### config.mk
export PLATFORM = asap7
export DESIGN_NAME = ucaspian_run_ctrl
export DESIGN_NICKNAME = d
export VERILOG_FILES = /design/src/rtl/ucaspian_pkg.sv /design/src/rtl/ucaspian_fire_fifo.sv /design/src/rtl/ucaspian_run_ctrl.sv
export SDC_FILE = /design/constraint.sdc
export NUM_CORES = 1
export LEC_CHECK = 0
export BUFFER_PORTS_ARGS = -buffer_cell BUFx2_ASAP7_75t_R
export CORE_AREA = 1 1 17.6 17.8
export CORNER = TC
export CTS_CLUSTER_DIAMETER = 25
export DETAILED_ROUTE_END_ITERATION = 16
export DIE_AREA = 0 0 18.6 18.8
export GPL_ROUTABILITY_DRIVEN = 0
export GPL_TIMING_DRIVEN = 0
export MAX_ROUTING_LAYER = M5
export PLACE_DENSITY = 0.52
export SYNTH_ARGS = -nofsm -noshare
export SYNTH_HDL_FRONTEND = slang
export SYNTH_SLANG_ARGS = --single-unit
### constraint.sdc
# times in ps, capacitances in fF
create_clock -name clk -period 756 [get_ports clk]
set_clock_uncertainty 20 [all_clocks]
set_input_delay 75.6 -clock clk [delete_from_list [all_inputs] [get_ports clk]]
set_output_delay 75.6 -clock clk [all_outputs]
set_load 1 [all_outputs]
### src/rtl/ucaspian_pkg.sv
// rtl/ucaspian_pkg.sv - shared state type, count-width helper and default parameters for the uCaspian run controller
package ucaspian_pkg;

  typedef enum logic [1:0] {
    RUN   = 2'd0,
    STEP  = 2'd1,
    CLEAR = 2'd2
  } run_state_t;

  localparam int DEF_NUM_UNITS     = 5;
  localparam int DEF_TIME_W        = 32;
  localparam int DEF_TGT_W         = 8;
  localparam int DEF_ADDR_W        = 8;
  localparam int DEF_OUT_DEPTH     = 4;
  localparam int DEF_SETTLE_CYCLES = 2;

  // Bits needed to hold any count in 0..max_val inclusive.
  function automatic int cnt_w(input int max_val);
    return (max_val < 2) ? 1 : $clog2(max_val + 1);
  endfunction

  function automatic logic [31:0] sat_inc32(input logic [31:0] v);
    return (v == 32'hFFFF_FFFF) ? v : v + 32'd1;
  endfunction

endpackage

### src/rtl/ucaspian_fire_fifo.sv
// rtl/ucaspian_fire_fifo.sv - first-word fall-through fire FIFO (pointer + count), synchronous flush
module ucaspian_fire_fifo
  import ucaspian_pkg::*;
#(
  parameter int DEPTH = DEF_OUT_DEPTH,
  parameter int WIDTH = DEF_ADDR_W
) (
  input  logic             clk,
  input  logic             flush,
  input  logic [WIDTH-1:0] push_data,
  input  logic             push_vld,
  output logic             push_rdy,
  output logic [WIDTH-1:0] pop_data,
  output logic             pop_vld,
  input  logic             pop_rdy
);

  localparam int PW = (DEPTH > 1) ? $clog2(DEPTH) : 1;
  localparam int CW = cnt_w(DEPTH);
  localparam logic [CW-1:0] FULL_CNT = CW'(DEPTH);

  logic [WIDTH-1:0] mem [DEPTH];
  logic [PW-1:0]    wr_ptr;
  logic [PW-1:0]    rd_ptr;
  logic [CW-1:0]    count;
  logic             push;
  logic             pop;

  assign push_rdy = (count != FULL_CNT);
  assign pop_vld  = (count != '0);
  assign pop_data = mem[rd_ptr];
  assign push     = push_vld && push_rdy;
  assign pop      = pop_vld && pop_rdy;

  always_ff @(posedge clk) begin
    if (flush) begin
      wr_ptr <= '0;
      rd_ptr <= '0;
      count  <= '0;
    end else begin
      if (push) wr_ptr <= wr_ptr + PW'(1);
      if (pop)  rd_ptr <= rd_ptr + PW'(1);
      case ({push, pop})
        2'b10:   count <= count + CW'(1);
        2'b01:   count <= count - CW'(1);
        default: count <= count;
      endcase
    end
  end

  always_ff @(posedge clk) begin
    if (push) mem[wr_ptr] <= push_data;
  end

endmodule

### src/rtl/ucaspian_run_ctrl.sv
// rtl/ucaspian_run_ctrl.sv - uCaspian run/time-step controller; UCASPIAN_RUN_CTRL_METRICS_EN adds step/fire metrics
module ucaspian_run_ctrl
  import ucaspian_pkg::*;
#(
  parameter int NUM_UNITS     = DEF_NUM_UNITS,
  parameter int TIME_W        = DEF_TIME_W,
  parameter int TGT_W         = DEF_TGT_W,
  parameter int ADDR_W        = DEF_ADDR_W,
  parameter int OUT_DEPTH     = DEF_OUT_DEPTH,
  parameter int SETTLE_CYCLES = DEF_SETTLE_CYCLES
) (
  input  logic                 clk,
  input  logic                 reset,
  input  logic                 clear,
  input  logic [NUM_UNITS-1:0] unit_clear_done,
  output logic                 clear_done,
  input  logic                 ack_sent,
  input  logic [TGT_W-1:0]     target_value,
  input  logic                 target_vld,
  output logic                 target_rdy,
  input  logic [NUM_UNITS-1:0] unit_step_done,
  output logic                 next_step,
  output logic [TIME_W-1:0]    time_current,
  output logic                 time_remaining,
  output logic                 time_update,
  input  logic                 time_sent,
  output logic                 active,
  input  logic [ADDR_W-1:0]    fire_in_addr,
  input  logic                 fire_in_vld,
  output logic                 fire_in_rdy,
  output logic [ADDR_W-1:0]    fire_out_addr,
  output logic                 fire_out_vld,
  input  logic                 fire_out_rdy
`ifdef UCASPIAN_RUN_CTRL_METRICS_EN
  ,
  output logic [31:0]          metric_step_cycles,
  output logic [31:0]          metric_fire_count
`endif
);

  localparam int SET_W = cnt_w(SETTLE_CYCLES);
  localparam logic [SET_W-1:0]  SETTLE_MAX = SET_W'(SETTLE_CYCLES);
  localparam logic [TIME_W-1:0] TIME_MAX   = '1;

  run_state_t        state;
  run_state_t        state_nxt;
  logic              go_step;
  logic [SET_W-1:0]  settle_cnt;
  logic [TIME_W-1:0] target_time;
  logic [TIME_W:0]   target_sum;
  logic              flush;
  logic              all_done;
  logic              fifo_push_rdy;
  logic              fifo_empty;

  assign flush          = reset || clear;
  assign all_done       = &unit_step_done;
  assign target_rdy     = !reset && !clear;
  assign time_remaining = (target_time > time_current);
  assign active         = !reset && !clear && time_remaining;
  assign next_step      = (state == STEP);
  assign fifo_empty     = !fire_out_vld;
  assign fire_in_rdy    = fifo_push_rdy && !reset;
  assign target_sum     = {1'b0, target_time} + (TIME_W+1)'(target_value);

  always_ff @(posedge clk) begin
    if (reset) state <= CLEAR;
    else       state <= state_nxt;
  end

  always_comb begin
    state_nxt = state;
    go_step   = 1'b0;
    case (state)
      RUN: begin
        if (all_done && (settle_cnt == SETTLE_MAX) && fifo_empty && time_remaining) begin
          state_nxt = STEP;
          go_step   = 1'b1;
        end
      end
      STEP:    state_nxt = RUN;
      CLEAR:   state_nxt = RUN;
      default: state_nxt = CLEAR;
    endcase
    if (clear) begin
      state_nxt = CLEAR;
      go_step   = 1'b0;
    end
  end

  // Settle window only counts uninterrupted all-done cycles spent in RUN.
  always_ff @(posedge clk) begin
    if (flush || (state != RUN) || !all_done) settle_cnt <= '0;
    else if (settle_cnt != SETTLE_MAX)        settle_cnt <= settle_cnt + SET_W'(1);
  end

  always_ff @(posedge clk) begin
    if (flush) begin
      time_current <= '0;
      target_time  <= '0;
    end else begin
      if (go_step) time_current <= time_current + TIME_W'(1);
      if (target_vld && target_rdy)
        target_time <= target_sum[TIME_W] ? TIME_MAX : target_sum[TIME_W-1:0];
    end
  end

  always_ff @(posedge clk) begin
    if (reset)          time_update <= 1'b0;
    else if (go_step)   time_update <= 1'b1;
    else if (time_sent) time_update <= 1'b0;
  end

  always_ff @(posedge clk) begin
    if (reset || ack_sent)                clear_done <= 1'b0;
    else if (clear && (&unit_clear_done)) clear_done <= 1'b1;
  end

  ucaspian_fire_fifo #(
    .DEPTH (OUT_DEPTH),
    .WIDTH (ADDR_W)
  ) u_fire_fifo (
    .clk       (clk),
    .flush     (flush),
    .push_data (fire_in_addr),
    .push_vld  (fire_in_vld && !reset),
    .push_rdy  (fifo_push_rdy),
    .pop_data  (fire_out_addr),
    .pop_vld   (fire_out_vld),
    .pop_rdy   (fire_out_rdy)
  );

`ifdef UCASPIAN_RUN_CTRL_METRICS_EN
  logic [31:0] run_cycles;
  logic        fire_push;

  assign fire_push = fire_in_vld && fire_in_rdy;

  // A step's length counts the RUN cycles leading up to it, including the launching cycle.
  always_ff @(posedge clk) begin
    if (flush) begin
      run_cycles         <= '0;
      metric_step_cycles <= '0;
      metric_fire_count  <= '0;
    end else begin
      if (state == RUN) begin
        if (go_step) begin
          metric_step_cycles <= sat_inc32(run_cycles);
          run_cycles         <= '0;
        end else begin
          run_cycles <= sat_inc32(run_cycles);
        end
      end else begin
        run_cycles <= '0;
      end
      if (fire_push) metric_fire_count <= sat_inc32(metric_fire_count);
    end
  end
`endif

endmodule
# Yosys cells after proc, flatten, opt, wreduce, memory -nomap -nowiden
# Memory sizes are Yosys's and may differ from the RTL's. A register that Yosys moved wholly into a read port is not among the register bits.
# Index checks and enable logic that the tools add are counted.
word_totals:
  reg_bits: 77
  latch_bits: 0
  ramBits: 32
  rom_bits: 0
  input_bits: 34
  output_inout_bits: 48
  elab_cells: 67
  mem_count: 1
op_classes:
  add_sub_neg: 7
  multipliers: 0
  n_div: 0
  magnitude_cmp: 1
  n_eq_ne: 8
  shifts: 0
  mux: 13
  bitwise_logic: 0
  n_reduce_logical: 28
memory_table:
  columns: ["name", "depth", "width", "rd", "rd_ports_with_merged_regs", "write_ports", "line", "rtl"]
  rows:
  - ["u_fire_fifo.mem", 4, 8, 1, 1, 1, "ucaspian_fire_fifo.sv:22", "logic [WIDTH-1:0] mem [DEPTH];"]
op_table:
  columns: ["cell", "count"]
  rows:
  - ["$add A32 B8 Y33", 1]
  - ["$add A32 B1 Y32 const B", 1]
  - ["$gt A32 B32 Y1", 1]
  - ["$mux W32", 1]
  - ["$logic_and A1 B1 Y1", 11]
  - ["$reduce_and A5 Y1", 2]
  - ["$mux W1", 7]
  - ["$add A2 B1 Y2 const B", 3]
  - ["$eq A2 B2 Y1 const B", 3]
  - ["$mux W2", 3]
  - ["$pmux W3 S2", 1]
  - ["$reduce_bool A2 Y1", 3]
  - ["$eq A2 B1 Y1 const B", 2]
  - ["$logic_not A1 Y1", 4]
  - ["$logic_or A1 B1 Y1", 4]
  - ["$ne A2 B2 Y1 const B", 2]
  - ["$pmux W2 S2", 1]
  - ["$reduce_or A2 Y1", 2]
  - ["$add A3 B1 Y3 const B", 1]
  - ["$ne A3 B3 Y1 const B", 1]
  - ["$reduce_bool A3 Y1", 1]
  - ["$sub A3 B1 Y3 const B", 1]
  - ["$logic_not A2 Y1", 1]

# Logic depth before layout (Yosys ltp)
depth:
  word_depth: 8
  ltp_mapped: 12

# Hierarchy
# Synthesis repeated with hierarchy kept, for this count alone.
unflattened:
  cells_unflattened: 794
  area_unflattened_um2: 97.744
modules_own_cells:
  columns: ["mod", "n_inst", "cells_per_inst", "area_each_um2", "seq_area_each_um2"]
  rows:
  - ["ucaspian_run_ctrl", 1, 563, 69.022, 20.412]
  - ["ucaspian_fire_fifo", 1, 231, 28.723, 11.956]

# Worst setup path before layout
# No wires, ideal clock.
synth_path:
  path_kind: "input -> register"
  start: "in target_value[1]"
  end: "reg target_time[28]"
  setup_time_ps: 18.1
  arrival_ps: 421.5
  required_ps: 717.9
  path_slack_ps: 296.4
  path_stages: 11
  n_path_buf: 0
  path_cell_list: "INVx1 -> FAx1 -> INVx1 -> MAJx2 -> OR4x1 -> AO31x2 -> OR3x1 -> OR4x1 -> OR4x1 -> XNOR2x2 -> OA21x2"
synth_via:
  elab_chain_len: 2
synth_lines:
  columns: ["item", "line", "rtl"]
  rows:
  - ["start: declaration", "ucaspian_run_ctrl.sv:18", "input logic [TGT_W-1:0] target_value,"]
  - ["$add A32 B8 Y33", "ucaspian_run_ctrl.sv:64", "assign target_sum = {1'b0, target_time} + (TIME_W+1)'(target_value);"]
  - ["$mux W32", "ucaspian_run_ctrl.sv:104", "target_time <= target_sum[TIME_W] ? TIME_MAX : target_sum[TIME_W-1:0];"]
  - ["end signal: assignment", "ucaspian_run_ctrl.sv:104", null]
  - ["end: declaration", "ucaspian_run_ctrl.sv:49", "logic [TIME_W-1:0] target_time;"]
# No other way between the ends.
# A chain may end at the register's enable or synchronous reset.

# Final worst setup path
layout_path:
  start: "reg target_time[21]"
  end: "out time_remaining"
layout_via:
  elab_chain_len: 1
layout_lines:
  columns: ["item", "line", "rtl"]
  rows:
  - ["$gt A32 B32 Y1", "ucaspian_run_ctrl.sv:59", "assign time_remaining = (target_time > time_current);"]
  - ["end: declaration", "ucaspian_run_ctrl.sv:24", "output logic time_remaining,"]
# No other way between the ends.

==> results by group <==
Finish
  – Multi-input gate area: around 55 sq um
  – # nets final: 913
  – Post-Layout Cell Count: 1005
  – Most common cell after layout, fill and taps aside: BUFx2
  – Final core occ: 39.4%
  – Area growth syn-to-layout: 12.9%
  – Fillers: 1445
  – Most frequent cells in the layout: BUFx2, DFFHQNx1, INVx1, AO21x1, NOR2x1
  – Share of layout cells above drive strength 1: between 30% and 40%
  – Ant. Diodes: 0
  – Register area: 32.4 sq um

Flow run
  – Max Cap Violations: 0

Die
  – DIE AREA: 350 sq um
  – Total core area: around 270 sq um
  – Initial Utilization: between 30% and 40%
  – Die X-Extent: between 15 and 20 microns
  – # IOs: 82
  – FP Rows: 61
  – Die H: 18.8 microns

STA
  – Worst rel slew slack: 79.1%
  – Final setup fails: 0
  – Period utilization: 66.4%
  – Worst slew pin tran: between 60 and 70 ps
  – RSZ-0062 raised after global routing: false
  – Max Clk Rate: 1.99 GHz
  – Hold Slack: ~3.4 ps
  – Slew Limit Fails: 0
  – Endpoints failing hold: 0
  – Post-Route Setup TNS: 0 ps
  – Min cycle time layout: 502 ps

Detailed routing
  – # DRC: 0
  – Via count: approximately 7000
  – Final ANT Viol Nets: 0
  – Via density: 6.92
  – Post-Route WL: 2.15 mm
  – Wire per inst: about 2.1 microns
  – Number of DRC markers in iteration 0: 132
  – Iteration count of the initial detailed-routing pass: 4

Setup path
  – Critical Path, Cell by Cell: INVx1, AO22x1, OA211x2, OR4x1, AO221x1, AO21x1, AND2x2, BUFx2
  – CP Launch Type: flop
  – Arrival time worst endpoint: 406 ps
  – WP data required: approximately 660 ps
  – Max FO, Critical Path: 6
  – CP peak stage delay: around 80 ps
  – CP bufs+invs: 2
  – Slowest stage cell, crit path: DFFHQNx1
  – Crit-path leading delay family: compound AO/OA/AOI/OAI gates
  – Critical path class: reg -> out
  – CP Capture Type: output pin

Clock network
  – Htree depth: 3
  – Clock sinks: 111
  – CTS tree: built
  – TritonCTS Buffers: 9
  – Clk buf depth: 2
  – Clock latency at the later pin of the worst-skew pair: between 70 and 80 ps
  – Worst-path clk slew: ~40 ps
  – Clk root buf: BUFx4

Synth
  – Syn. warnings: 1
  – Cells after Synth: roughly 800
  – Synth Register Bits: 111
  – Cell Area, Synth: 95.0 sq um
  – Post-synthesis cell type count: 36
  – Register area share after synthesis: around 34%
  – Post-Syn Nets: 816
  – Syn_area_per_cell: 0.122 sq um

Pwr
  – Max IR drop VDD: roughly 1.3 mV
  – PD cells: 3200 nW/um^2
  – LEAKAGE: 103 nW

Status
  – Outcome: finished, final reports clean

Global routing
  – Gr ovfl total: 0
  – Largest net degree at the start of global routing: 22
  – All-Layer GR Usage: 9.72%
  – Vias in the first global route: roughly 6500
  – First-pass GRT wire length: 3.33 mm

Placement
  – I/O Buffers: 81
  – Dpl hpwl: 1.62 mm
  – Dpl cells: 984

Hold path
  – Hold Path Class: in -> reg
## through the flow
step                      setup WS (ps)  power (mW)  instance area, sq um
after floorplan                     296       0.234                  95.0
after global placement              250       0.246                   105
after detailed placement            251       0.246                   105
after CTS                           249       0.345                   107
after global routing                237       0.352                   107
final                               254       0.344                   107
## worst paths after layout
path                                      start                    end  slack [ps]  cells after the start
worst min-delay path            fire_in_addr[0]  u_fire_fifo.mem[0][0]           3                      2
worst max register to register  time_current[0]       time_current[29]         268                     10
worst min register to register         state[0]               state[1]          34                      1
worst max-delay path            target_time[21]         time_remaining         254                      8
## sequential cells by signal, indices dropped and copies added (netlist names), named ones only
signal              count
time_current           32
u_fire_fifo.mem        32
u_fire_fifo.wr_ptr      2
target_time            32
u_fire_fifo.rd_ptr      2
settle_cnt              2
clear_done              1
state                   2
u_fire_fifo.count       3
time_update             1
## cell families after synthesis
logic type	share of synthesized area, %
and+or+nand+nor	25.3
AOI/OAI and AO/OA	23.0
buffers and inverters	7.98
DFF	34.1
xor gates and xnor gates	8.61
adders and majority gates	1.04
## layer usage
metal  part of all wire, %  wire length (microns)  track usage, %
M3                      45                    975            14.2
M6                       0                      0               -
M7                       0                      0               -
M4                     4.8                    104            1.51
M5                     2.2                     48            1.65
M2                      47                   1020            19.1
## Yosys cell counts
| cell | number | area share, % |
|---|---|---|
| DFFHQNx1 | 111 | 34 |
| AO21x1 | 103 | 9.5 |
| INVx1 | 103 | 4.7 |
| NOR2x1 | 65 | 6.0 |
| NAND2x1 | 49 | 4.5 |
| BUFx2 | 39 | 3.0 |
| AND3x1 | 37 | 3.4 |
| XNOR2x2 | 36 | 6.1 |
| OR3x1 | 31 | 2.9 |
| OA211x2 | 27 | 3.3 |
| AND2x2 | 22 | 2.0 |
| OA21x2 | 22 | 2.4 |
| OR4x1 | 20 | 2.1 |
| OR2x2 | 16 | 1.5 |
| XOR2x2 | 15 | 2.5 |
| AOI21x1 | 13 | 1.6 |
| AO22x1 | 10 | 1.4 |
| AND4x1 | 9 | 0.97 |
| AO221x1 | 6 | 0.92 |
| MAJx2 | 6 | 0.83 |
| OAI21x1 | 6 | 0.74 |
| AOI221x1 | 5 | 1.1 |
| NAND3x1 | 5 | 0.84 |
| OAI22x1 | 5 | 0.77 |
| OR5x1 | 5 | 0.61 |
| AOI22x1 | 4 | 0.61 |
| AND5x1 | 2 | 0.25 |
| AND3x2 | 1 | 0.11 |
| AO211x2 | 1 | 0.25 |
| AO222x2 | 1 | 0.18 |
| AO31x2 | 1 | 0.25 |
| AO32x1 | 1 | 0.12 |
| BUFx3 | 1 | 0.092 |
| BUFx6f | 1 | 0.15 |
| FAx1 | 1 | 0.21 |
| OR3x2 | 1 | 0.11 |
## report_power, final
| part | switching (mW) | internal (mW) | total [mW] |
|---|---|---|---|
| combinational | 0.0214 | 0.0269 | 0.0483 |
| sequential | 0.00633 | 0.184 | 0.190 |
| clock | 0.0708 | 0.0344 | 0.105 |
| total | 0.0985 | 0.245 | 0.344 |
## area by class of cell
type,instances,share of cell area (%)
Buffer,41,2.87
Clock buffer,10,1.05
Clock inverter,6,1.26
Inverter,103,4.20
Multi-Input combinational cell,526,51.3
Sequential cell,111,30.2
Tap cell,122,3.31
Timing Repair Buffer,86,5.84
## timing repair
action | in CTS | in global routing
hold buffers | 0 | 5
setup buffers | 0 | 0
resized for setup | 0 | 0
hold endpoints to repair | 0 | 7
(Power assumes the default switching activity.)
